==> src/rtl/roulette_timer.sv <==
// Prescaled up-counter with autoreload wrap and interrupt pulse.
// Time base for the Roulette game controller.
module roulette_timer #(
  parameter int WIDTH = 32
) (
  input  logic             clk,
  input  logic             rst,
  input  logic [WIDTH-1:0] tim_prescaler,
  input  logic [WIDTH-1:0] tim_autoreload,
  input  logic             tim_clear,
  input  logic             tim_enable,
  input  logic             tim_mode,
  output logic [WIDTH-1:0] tim_count,
  output logic             timer_int,
  output logic             tim_running
);

  typedef enum logic [1:0] {
    IDLE,
    RUN,
    DONE
  } state_t;

  state_t           state;
  state_t           state_n;
  logic [WIDTH-1:0] psc_cnt;
  logic [WIDTH-1:0] psc_n;
  logic [WIDTH-1:0] count_n;
  logic             int_n;
  logic             done;
  logic             done_n;
  logic             tick;

  assign done        = (state == DONE);
  assign tim_running = (state == RUN);

  always_comb begin
    psc_n   = psc_cnt;
    count_n = tim_count;
    int_n   = 1'b0;
    done_n  = done;
    tick    = 1'b0;
    if (tim_clear) begin
      psc_n   = '0;
      count_n = '0;
      done_n  = 1'b0;
    end else if (tim_enable && !done) begin
      if (psc_cnt >= tim_prescaler) begin
        psc_n = '0;
        tick  = 1'b1;
      end else begin
        psc_n = psc_cnt + WIDTH'(1);
      end
      if (tick) begin
        if (tim_count >= tim_autoreload) begin
          count_n = '0;
          int_n   = 1'b1;
          if (!tim_mode) begin
            done_n = 1'b1;
          end
        end else begin
          count_n = tim_count + WIDTH'(1);
        end
      end
    end else if (!tim_enable) begin
      done_n = 1'b0;
    end
    // Status follows the post-edge done flag
    if (done_n) begin
      state_n = DONE;
    end else if (tim_enable) begin
      state_n = RUN;
    end else begin
      state_n = IDLE;
    end
  end

  always_ff @(posedge clk) begin
    if (rst) begin
      state     <= IDLE;
      psc_cnt   <= '0;
      tim_count <= '0;
      timer_int <= 1'b0;
    end else begin
      state     <= state_n;
      psc_cnt   <= psc_n;
      tim_count <= count_n;
      timer_int <= int_n;
    end
  end

endmodule

==> config.mk <==
export PLATFORM = asap7
export DESIGN_NAME = roulette_timer
export DESIGN_NICKNAME = d
export VERILOG_FILES = /design/src/rtl/roulette_timer.sv
export SDC_FILE = /design/constraint.sdc
export NUM_CORES = 1
export LEC_CHECK = 0
export ABC_AREA = 1
export BUFFER_PORTS_ARGS = -buffer_cell BUFx4_ASAP7_75t_R
export CAP_MARGIN = 25
export CORE_ASPECT_RATIO = 1.5
export CORE_MARGIN = 1.2
export CORE_UTILIZATION = 45
export CORNER = BC
export DETAILED_ROUTE_END_ITERATION = 7
export PLACE_DENSITY = 0.67
export REMOVE_ABC_BUFFERS = 1
export SYNTH_ARGS = -nofsm -noshare
export SYNTH_HDL_FRONTEND = slang
export SYNTH_SLANG_ARGS = --single-unit
==> constraint.sdc <==
# times in ps, capacitances in fF
create_clock -name clk -period 345 [get_ports clk]
set_clock_uncertainty 5 [all_clocks]
set_input_delay 69 -clock clk [delete_from_list [all_inputs] [get_ports clk]]
set_output_delay 69 -clock clk [all_outputs]
set_load 1 [all_outputs]
==> run_results.csv, run 1 <==
group,metric,value,unit
flow_run,max_cap_viol_count,0,
setup_path,critical_path_buf_inv_count,0,
die,placeableCoreArea,194,µm²
sta,maxSlewHeadroom,0.723,
pwr,leakagePower,66.7,nW
yosys,synth.most_common_cell,"INVx1_ASAP7_75t_R",
global_route,vias_in_the_first_global_route,6013,
die,initial_utilization,0.459,
setup_path,regToRegStartpoint,"tim_count[1]",
final_layout,stdcell_area,104,µm²
route,vias,6073,
clock_tree,postCtsSetupBuffers,0,
clock_tree,cts.hold.buffers_added,0,
placement,numPortBuffers,102,
clock_tree,cts-htree-levels,3,
hold_path,hp-start,"rst",
placement,dp_hpwl,1.39,mm
yosys,synth.top_cell.area_share,0.220,
yosys,synth_top_area_cell,"DFFHQNx1_ASAP7_75t_R",
clock_tree,worstSkewPairLatency,48,ps
pwr,vdd_ir_drop_max,2.60,mV
global_route,globalRoute.totalOverflow,0,
yosys,register_bit_total_from_synthesis,67,
setup_path,timing.reg2reg.worst_path_depth,11,
clock_tree,cts_resized,0,
setup_path,timing.critical_path.fanout_max,10,
yosys,synth.yosys.seq_area_share,0.220,
pwr,power-per-cell-area,6660,nW/µm²
route,detail_route.wirelength,1.67,mm
yosys,synth_common_cells,"INVx1_ASAP7_75t_R, NOR2x1_ASAP7_75t_R, NAND2x1_ASAP7_75t_R",
clock_tree,cts-buffers-inserted,9,
yosys,syn_area,88.9,µm²
final_layout,area_growth_syn_to_layout,17.3,%
setup_path,cpMaxStageDelayCell,"DFFHQNx1_ASAP7_75t_R",
yosys,synthFlopType,"DFFHQNx1_ASAP7_75t_R",
clock_tree,clock-root-buffer,"BUFx4_ASAP7_75t_R",
route,ant_nets,0,
hold_path,holdPathStages,2,
setup_path,crit_path_cell_trace,"NOR2x2 > NAND2x2 > NOR2x2 > NAND2x2 > NOR2x2 > NAND3x2 > NOR3x2 > XOR2x2 > NOR2x1 > NAND2x1 > AOI21x1",
yosys,ys_warn_count,1,
setup_path,critical-path-max-stage-delay,52,ps
sta,worstMarginPinSlew,88.6,ps
yosys,synthArstFlopShare,0,
placement,globalplace.congestion,0.515,
yosys,netlist_instances,766,
setup_path,reg_to_reg_end,"tim_count[22]",
run_status,run_status,"finished clean",
die,placementRows,63,
setup_path,critPathLaunchType,"flop",
setup_path,critical_path.top_delay_family,"simple AND/OR/NAND/NOR gates",
route,vias_per_cell,6.11,
route,detail_route.drc_violations,0,
setup_path,start_to_end_type_of_the_worst_setup_path,"flop to flop",
sta,max_freq,3630,MHz
final_layout,n_fill_cell,1112,
sta,final_max_tran_viols,0,
setup_path,critical_path.most_common_cell,"NOR2x2_ASAP7_75t_R",
sta,post_route_fraction_of_the_period_consumed_by_the_critical_path,0.798,
global_route,groute.usage.overall,0.0769,
hold_path,worstHoldEndpoint,"state[1]",
yosys,synth.distinct_cells,36,
hold_path,type_of_the_most_critical_hold_path,"primary input to flop",
final_layout,share_of_final_layout_standard_cells_stronger_than_drive_strength_1,0.302,
route,firstDrtPassIters,3,
sta,period_minus_slack,275,ps
placement,placed_area,102,µm²
die,fp.dieArea,272,µm²
sta,setup_repair_after_global_routing_missed_its_margin,"false",
global_route,grt_first_pass_wirelength,2.75,mm
setup_path,worst_ep_arrival_time,306,ps
die,dieWidth,13.9,µm
route,wl_per_cell,1.68,µm
setup_path,worst-r2r-setup-slack,70,ps
global_route,grt_start_max_net_pins,33,
final_layout,num_antenna_cells,0,
clock_tree,path_clk_slew,17,ps
yosys,syn-mean-instance-area,0.116,µm²
sta,fin_setup_tns,0,ps
clock_tree,clock_sink_count,67,
setup_path,critical_path.endpoint_type,"flop",
yosys,largest_cells_by_area_after_synthesis,"DFFHQNx1_ASAP7_75t_R, NOR2x1_ASAP7_75t_R, NAND2x1_ASAP7_75t_R",
die,die_height,19.6,µm
route,detail_route.iter0.violations,35,
final_layout,final_net_count,933,
sta,final_hold_viol_count,0,
clock_tree,cts_tree,"built",
sta,setup_violations,0,
die,num_io_pins,103,
setup_path,cp.required,375,ps
clock_tree,maximum_count_of_clock_buffers_along_a_single_path,2,
metrics by stage:
| stage | hold WS [ps] | utilization | setup slack [ps] | cells | power [mW] |
|---|---|---|---|---|---|
| 2_1_floorplan | 35.3 | - | -79.2 | 745 | 0.349 |
| 3_3_place_gp | 39.1 | 0.525 | 47.6 | 979 | 0.389 |
| 3_5_place_dp | 39.6 | 0.525 | 44.8 | 979 | 0.389 |
| 4_1_cts | 31.0 | 0.538 | 71.6 | 994 | 0.698 |
| 5_1_grt | 29.8 | 0.538 | 58.5 | 994 | 0.710 |
| 6_report | 32.0 | 0.538 | 69.6 | 994 | 0.694 |
layer usage:
metal / GRT usage / wire length (µm)
M5: 0.0206 / 57
M7: 0 / 0
M6: 0 / 0
M2: 0.159 / 621
M3: 0.171 / 887
M4: 0.0200 / 98
placed cells by master, fill, tap and decap left out, drive strengths merged:
cell type	instances
OA21	9
OA22	4
OAI21	20
AND5	3
NAND3	26
AOI211	7
BUF	123
OAI22	2
AOI22	5
AOI21	61
INV	133
AO22	7
AND3	32
NOR3	13
MAJ	19
XNOR2	9
OR4	5
DFFHQN	67
XOR2	46
NOR2	120
AND2	20
AND4	5
OR2	1
AO21	23
NAND2	108
final cells by class:
| type | count | area [µm²] | share of cell area |
|---|---|---|---|
| repair buffers | 108 | 11.1 | 0.107 |
| multi-input cells | 545 | 61.4 | 0.589 |
| well taps | 126 | 3.67 | 0.0352 |
| clock buffers | 15 | 2.61 | 0.0250 |
| flip-flops and latches | 67 | 19.5 | 0.187 |
| inverters | 133 | 5.93 | 0.0569 |
state kept, by name, summed over array words and instances, names as in the netlist:
name,flops
state,2
psc_cnt,32
tim_count,32
timer_int,1
cells by family (layout without fill, tap and decap cells):
logic type | Yosys count | in the layout | share of synthesized area
AOI/OAI and AO/OA | 138 | 138 | 0.181
xor gates and xnor gates | 55 | 55 | 0.0994
and+or+nand+nor | 333 | 333 | 0.382
buffers and inverters | 154 | 256 | 0.0891
DFF | 67 | 67 | 0.220
adders and majority gates | 19 | 19 | 0.0281
where the power goes:
group	total, mW	switching, mW	leakage (nW)	internal [mW]
registers	0.292	0.000473	11.1	0.292
logic	0.0847	0.0405	53.3	0.0442
clock network	0.317	0.113	2.37	0.204
total	0.694	0.154	66.7	0.540
worst max path at each step:
stage,from,end,slack (ps),cells past startpoint
after floorplan,tim_prescaler[31],psc_cnt[11],-79,10
after global placement,tim_autoreload[30],tim_count[6],48,12
after detailed placement,tim_autoreload[30],tim_count[8],45,12
after CTS,tim_count[1],tim_count[22],72,11
after global routing,tim_count[1],tim_count[22],58,11
final,tim_count[1],tim_count[22],70,11
No activity file was read; power rests on OpenSTA's default activity.
==> run 2, diff against run 1 <==
--- a/config.mk
+++ b/config.mk
@@ -13,7 +13,7 @@
 export CORE_UTILIZATION = 45
 export CORNER = BC
 export DETAILED_ROUTE_END_ITERATION = 7
-export PLACE_DENSITY = 0.67
+export PLACE_DENSITY = 0.69
 export REMOVE_ABC_BUFFERS = 1
 export SYNTH_ARGS = -nofsm -noshare
 export SYNTH_HDL_FRONTEND = slang
==> constraint.sdc (replaced) <==
# times in ps, capacitances in fF
create_clock -name clk -period 250 [get_ports clk]
set_clock_uncertainty 5 [all_clocks]
set_input_delay 50 -clock clk [delete_from_list [all_inputs] [get_ports clk]]
set_output_delay 50 -clock clk [all_outputs]
set_load 1 [all_outputs]
==> run 2 against run 1 <==
Flip-flop and latch count unchanged. Clock power increased by 24%. Worst setup slack got worse by 62 ps. Critical path type unchanged. Sequential share of layout area decreased by 1.4 points. Power increased by 33%. First-iteration DRC count increased by 94%. Via count increased by 7.5%. Sequential power increased by 38%. Largest cell class unchanged.
==> run_results.csv, run 2 (synthesized netlist as in run 1, its figures left out) <==
group,metric,value,unit
pwr,power-per-cell-area,8200,nW/µm²
global_route,globalRoute.totalOverflow,0,
clock_tree,clock_sink_count,67,
placement,globalplace.congestion,0.508,
clock_tree,path_clk_slew,18,ps
setup_path,start_to_end_type_of_the_worst_setup_path,"flop to flop",
placement,dp_slack,-8.65,ps
global_route,vias_in_the_first_global_route,6520,
clock_tree,cts-htree-levels,3,
setup_path,reg_to_reg_end,"tim_count[25]",
die,initial_utilization,0.459,
route,ant_nets,0,
final_layout,share_of_final_layout_standard_cells_stronger_than_drive_strength_1,0.371,
die,num_io_pins,103,
sta,post_route_fraction_of_the_period_consumed_by_the_critical_path,0.970,
setup_path,cp-startpoint,"tim_count[1]",
final_layout,leading_registers_by_flop_count,"psc_cnt (32), tim_count (32), state (2)",
final_layout,n_fill_cell,1130,
clock_tree,cts_tree,"built",
setup_path,regToRegStartpoint,"tim_count[1]",
clock_tree,clock-root-buffer,"BUFx4_ASAP7_75t_R",
clock_tree,cts.hold.buffers_added,0,
setup_path,critPathLaunchType,"flop",
final_layout,area_growth_syn_to_layout,26.6,%
sta,final_max_tran_viols,0,
route,detail_route.iter0.violations,68,
setup_path,critical_path.endpoint_type,"flop",
final_layout,layout_commonest_cell,"INVx1_ASAP7_75t_R",
route,detail_route.wirelength,1.75,mm
sta,layout_setup_ws,7.42,ps
sta,worstMarginPinSlew,53.8,ps
placement,dp_hpwl,1.50,mm
die,dieWidth,13.9,µm
route,vias_per_cell,6.00,
clock_tree,maximum_count_of_clock_buffers_along_a_single_path,2,
final_layout,num_antenna_cells,0,
hold_path,type_of_the_most_critical_hold_path,"primary input to flop",
setup_path,timing.critical_path.fanout_max,8,
route,wl_m2,628,µm
route,wl_m3,973,µm
setup_path,timing.reg2reg.worst_path_depth,12,
route,wl_per_cell,1.61,µm
placement,numPortBuffers,102,
sta,period_minus_slack,243,ps
clock_tree,worstSkewPairLatency,48,ps
final_layout,highest_count_cells_in_the_layout_ignoring_fill_and_taps,"INVx1_ASAP7_75t_R, BUFx4_ASAP7_75t_R, NOR2x1_ASAP7_75t_R, NAND2x1_ASAP7_75t_R, BUFx3_ASAP7_75t_R",
sta,max_freq,4120,MHz
global_route,grt_first_pass_wirelength,2.86,mm
pwr,vdd_ir_drop_max,4.63,mV
die,placeableCoreArea,194,µm²
route,firstDrtPassIters,4,
sta,maxSlewHeadroom,0.832,
sta,worst_hold_slack,11.7,ps
final_layout,final_net_count,1026,
final_layout,final_core_utilization,0.581,
pwr,leakagePower,79.2,nW
route,vias,6527,
final_layout,multi_input_comb_area,61.4,µm²
route,detail_route.drc_violations,0,
setup_path,worst_ep_arrival_time,274,ps
sta,fin_setup_tns,0,ps
setup_path,crit_end,"tim_count[25]",
run_status,run_status,"finished clean",
sta,final_hold_viol_count,0,
final_layout,final_cell_count_no_fill,1088,
final_layout,final-seq-area,19.5,µm²
global_route,groute.usage.overall,0.0801,
die,placementRows,63,
clock_tree,cts-buffers-inserted,9,
sta,setup_violations,0,
placement,placed_cells_incl_taps,1063,
setup_path,cp.required,281,ps
setup_path,worst-r2r-setup-slack,7,ps
flow_run,max_cap_viol_count,0,
sta,setup_repair_after_global_routing_missed_its_margin,"true",
die,fp.dieArea,272,µm²
global_route,grt_start_max_net_pins,18,
die,die_height,19.6,µm
route,sum_of_m4_wire_segment_lengths_after_detailed_routing,92,µm
==> run 2: cell count changes in the layout (fill, tap and decap cells not counted), sizes merged <==
cell and delta:
INV +1, BUF +93
==> run 2: worst min path at each step <==
stage	start	endpoint	slack, ps	depth (start not counted)
final	rst	state[1]	12	2
after global routing	rst	state[1]	9	2
after CTS	rst	state[1]	10	2
after detailed placement	psc_cnt[12]	psc_cnt[12]	42	1
after global placement	psc_cnt[12]	psc_cnt[12]	41	1
after floorplan	psc_cnt[31]	psc_cnt[31]	35	1
==> run 2: worst max-delay path: stages, from the launching register on <==
cell                  delay [ps]
DFFHQNx1_ASAP7_75t_R          46
NOR2x2_ASAP7_75t_R            14
NAND2x2_ASAP7_75t_R           14
NOR2x2_ASAP7_75t_R            11
NAND2x2_ASAP7_75t_R           14
NOR2x2_ASAP7_75t_R            11
NAND3x2_ASAP7_75t_R           29
NOR2x2_ASAP7_75t_R            19
AND2x2_ASAP7_75t_R            19
XOR2x2_ASAP7_75t_R            19
NOR2x1_ASAP7_75t_R             8
NAND2x1_ASAP7_75t_R            8
AOI21x1_ASAP7_75t_R            9
==> run 2: stage by stage <==
step | cell area [µm²] | total power, mW
after floorplan | 86.9 | 0.481
after global placement | 109 | 0.545
after detailed placement | 109 | 0.546
after CTS | 112 | 0.929
after global routing | 113 | 0.944
final | 113 | 0.923
==> run 2: layout make-up <==
type / count / area share
repair buffers: 201 / 0.175
clock inverters: 1 / 0.000648
flip-flops and latches: 67 / 0.174
multi-input cells: 545 / 0.546
well taps: 126 / 0.0326
clock buffers: 15 / 0.0200
inverters: 133 / 0.0529
==> run 2: power breakdown <==
group / internal, mW / switching [mW]
registers: 0.403 / 0.000437
clock network: 0.236 / 0.157
logic: 0.0682 / 0.0583
total: 0.707 / 0.216
==> run 2: timing repair <==
action,4_1_cts,5_1_grt
endpoints found under the setup margin,0,19
gates resized for setup,0,1
hold endpoints to repair,0,0
setup buffers,0,9
==> run 2: routing by layer <==
layer | part of all wire | track usage
M5 | 0.034 | 0.0230
M4 | 0.052 | 0.0165
M7 | 0 | 0
M3 | 0.56 | 0.191
M2 | 0.36 | 0.153
M6 | 0 | 0
==> run 3, diff against run 2 <==
--- a/config.mk
+++ b/config.mk
@@ -9,12 +9,12 @@
 export BUFFER_PORTS_ARGS = -buffer_cell BUFx4_ASAP7_75t_R
 export CAP_MARGIN = 25
 export CORE_ASPECT_RATIO = 1.5
-export CORE_MARGIN = 1.2
 export CORE_UTILIZATION = 45
 export CORNER = BC
 export DETAILED_ROUTE_END_ITERATION = 7
 export PLACE_DENSITY = 0.69
 export REMOVE_ABC_BUFFERS = 1
+export SETUP_SLACK_MARGIN = 50.0
 export SYNTH_ARGS = -nofsm -noshare
 export SYNTH_HDL_FRONTEND = slang
 export SYNTH_SLANG_ARGS = --single-unit
==> run 3 against run 2 <==
Wire length increased by 5.8%. Count of clock-buffer cells in the layout unchanged. Flip-flop and latch count unchanged. Worst setup slack improved by 6.8 ps. Worst hold slack improved by 1.1 ps. Critical path type unchanged. Die area decreased by 4.9%. Sequential power about the same. Power decreased by 5.8%. Non-clock buffer count increased by 50. Global-route usage increased by 1.0 points. Critical path depth decreased by 1.
==> run_results.csv, run 3 (synthesized netlist as in run 1, its figures left out) <==
group,metric,value,unit
die,placeableCoreArea,194,µm²
route,vias_per_cell,5.96,
pwr,fin_total_pwr,869,µW
die,placementRows,63,
route,firstDrtPassIters,2,
clock_tree,cts_tree,"built",
pwr,vdd_ir_drop_max,2.50,mV
sta,setup_violations,0,
final_layout,highest_count_cells_in_the_layout_ignoring_fill_and_taps,"BUFx3_ASAP7_75t_R, INVx1_ASAP7_75t_R, BUFx4_ASAP7_75t_R, NOR2x1_ASAP7_75t_R, NAND2x1_ASAP7_75t_R",
sta,layout_setup_ws,14.3,ps
placement,dp_slack,-10.1,ps
global_route,busiest_layer,"M3",
route,detail_route.iter0.violations,82,
clock_tree,worstSkewPairLatency,48,ps
clock_tree,maximum_count_of_clock_buffers_along_a_single_path,2,
setup_path,critPathLaunchType,"flop",
route,detail_route.wirelength,1.86,mm
global_route,m2_usage,0.170,
die,fp.dieArea,259,µm²
setup_path,start_to_end_type_of_the_worst_setup_path,"flop to flop",
setup_path,cp.required,281,ps
placement,dp_hpwl,1.49,mm
hold_path,type_of_the_most_critical_hold_path,"primary input to flop",
final_layout,final_net_count,1077,
setup_path,worst_ep_arrival_time,267,ps
pwr,leakagePower,92.1,nW
die,initial_utilization,0.459,
sta,setup_repair_after_global_routing_missed_its_margin,"true",
global_route,global_route.usage.m4,0.0210,
final_layout,stdcell_area,120,µm²
global_route,vias_in_the_first_global_route,6906,
final_layout,num_antenna_cells,0,
final_layout,final_core_utilization,0.620,
sta,post_route_fraction_of_the_period_consumed_by_the_critical_path,0.943,
route,wl_per_cell,1.63,µm
flow_run,max_cap_viol_count,0,
sta,worstMarginPinSlew,51.4,ps
route,ant_nets,0,
clock_tree,cts.hold.buffers_added,0,
pwr,power-per-cell-area,7230,nW/µm²
clock_tree,clock_sink_count,67,
die,num_io_pins,103,
global_route,grt_first_pass_wirelength,3.04,mm
sta,maxSlewHeadroom,0.839,
final_layout,layout_commonest_cell,"BUFx3_ASAP7_75t_R",
placement,numPortBuffers,102,
die,die_height,19.2,µm
placement,placed_area,109,µm²
clock_tree,clock-root-buffer,"BUFx4_ASAP7_75t_R",
setup_path,timing.critical_path.fanout_max,17,
sta,period_minus_slack,236,ps
final_layout,share_of_final_layout_standard_cells_stronger_than_drive_strength_1,0.446,
global_route,groute.usage.overall,0.0906,
setup_path,critical_path.endpoint_type,"flop",
route,detail_route.drc_violations,0,
clock_tree,path_clk_slew,16,ps
die,dieWidth,13.5,µm
sta,max_freq,4240,MHz
global_route,grt_start_max_net_pins,18,
clock_tree,cts-buffers-inserted,9,
final_layout,n_fill_cell,1091,
global_route,globalRoute.totalOverflow,0,
final_layout,area_growth_syn_to_layout,35.2,%
global_route,grt_util_m3,0.223,
sta,final_hold_viol_count,0,
route,vias,6779,
placement,globalplace.congestion,0.522,
clock_tree,cts-htree-levels,3,
final_layout,leading_registers_by_flop_count,"psc_cnt (32), tim_count (32), state (2)",
run_status,run_status,"finished clean",
sta,final_max_tran_viols,0,
-- run 3: cell types whose count changed in the layout (fill, tap and decap cells not counted), moves of 6 or more --
cell,before,now
INVx1_ASAP7_75t_R,125,108
NAND2x1_ASAP7_75t_R,102,83
INVx2_ASAP7_75t_R,7,18
BUFx4_ASAP7_75t_R,111,105
BUFx3_ASAP7_75t_R,89,124
NAND2x2_ASAP7_75t_R,6,25
BUFx6f_ASAP7_75t_R,10,22
-- run 3: cell type report --
cell class / instances / area [µm²] / share of cell area
Clock buffer: 15 / 1.88 / 0.0157
Timing Repair inverter: 1 / 0.0729 / 0.000607
Tap cell: 126 / 3.67 / 0.0306
Sequential cell: 67 / 19.6 / 0.163
Inverter: 133 / 6.36 / 0.0529
Multi-Input combinational cell: 545 / 62.9 / 0.524
Timing Repair Buffer: 251 / 25.6 / 0.213
-- run 3: critical path, stage by stage (launching register included) --
cell and delay (ps):
DFFHQNx1_ASAP7_75t_R 45, AND2x2_ASAP7_75t_R 22, AO21x1_ASAP7_75t_R 18, NOR3x1_ASAP7_75t_R 14, BUFx3_ASAP7_75t_R 15, AOI21x1_ASAP7_75t_R 10
INVx1_ASAP7_75t_R 10, OAI21x1_ASAP7_75t_R 9, AOI21x1_ASAP7_75t_R 21, BUFx6f_ASAP7_75t_R 24, NAND2x1_ASAP7_75t_R 12, AOI21x1_ASAP7_75t_R 9
-- run 3: timing repair --
item	in CTS	in global routing
resized for setup	58	38
pin swaps	56	36
gates cloned	4	1
endpoints found under the setup margin	80	80
setup buffers	37	21
-- run 3: routing by layer --
layer | routed length (µm) | vias to the layer above | share of wire
M5 | 41 | 0 | 0.022
M7 | 0 | - | 0
M3 | 1070 | 223 | 0.58
M2 | 624 | 3598 | 0.34
M4 | 117 | 53 | 0.063
M6 | 0 | 0 | 0
M1 | - | 2905 | -
-- run 3: power breakdown --
group	internal (mW)	total [mW]	switching [mW]
clock network	0.186	0.333	0.148
registers	0.403	0.404	0.000424
logic	0.0712	0.132	0.0605
total	0.660	0.869	0.208
-- run 3: path summary, 6_finish.rpt --
kind / start / end / slack (ps) / cells past startpoint
hold reg to reg: psc_cnt[31] / psc_cnt[31] / 45 / 2
setup / recovery: psc_cnt[13] / tim_count[21] / 14 / 11
hold / removal: rst / state[1] / 13 / 2
setup reg to reg: psc_cnt[13] / tim_count[21] / 14 / 11
-- run 3: stage by stage --
stage                     setup TNS [ps]  hold WS [ps]  std cells
after floorplan                    -5906          35.3        745
after global placement              -300          41.9       1060
after detailed placement            -361          41.9       1060
after CTS                              0          12.1       1116
after global routing                   0          11.1       1138
final                                  0          12.8       1138
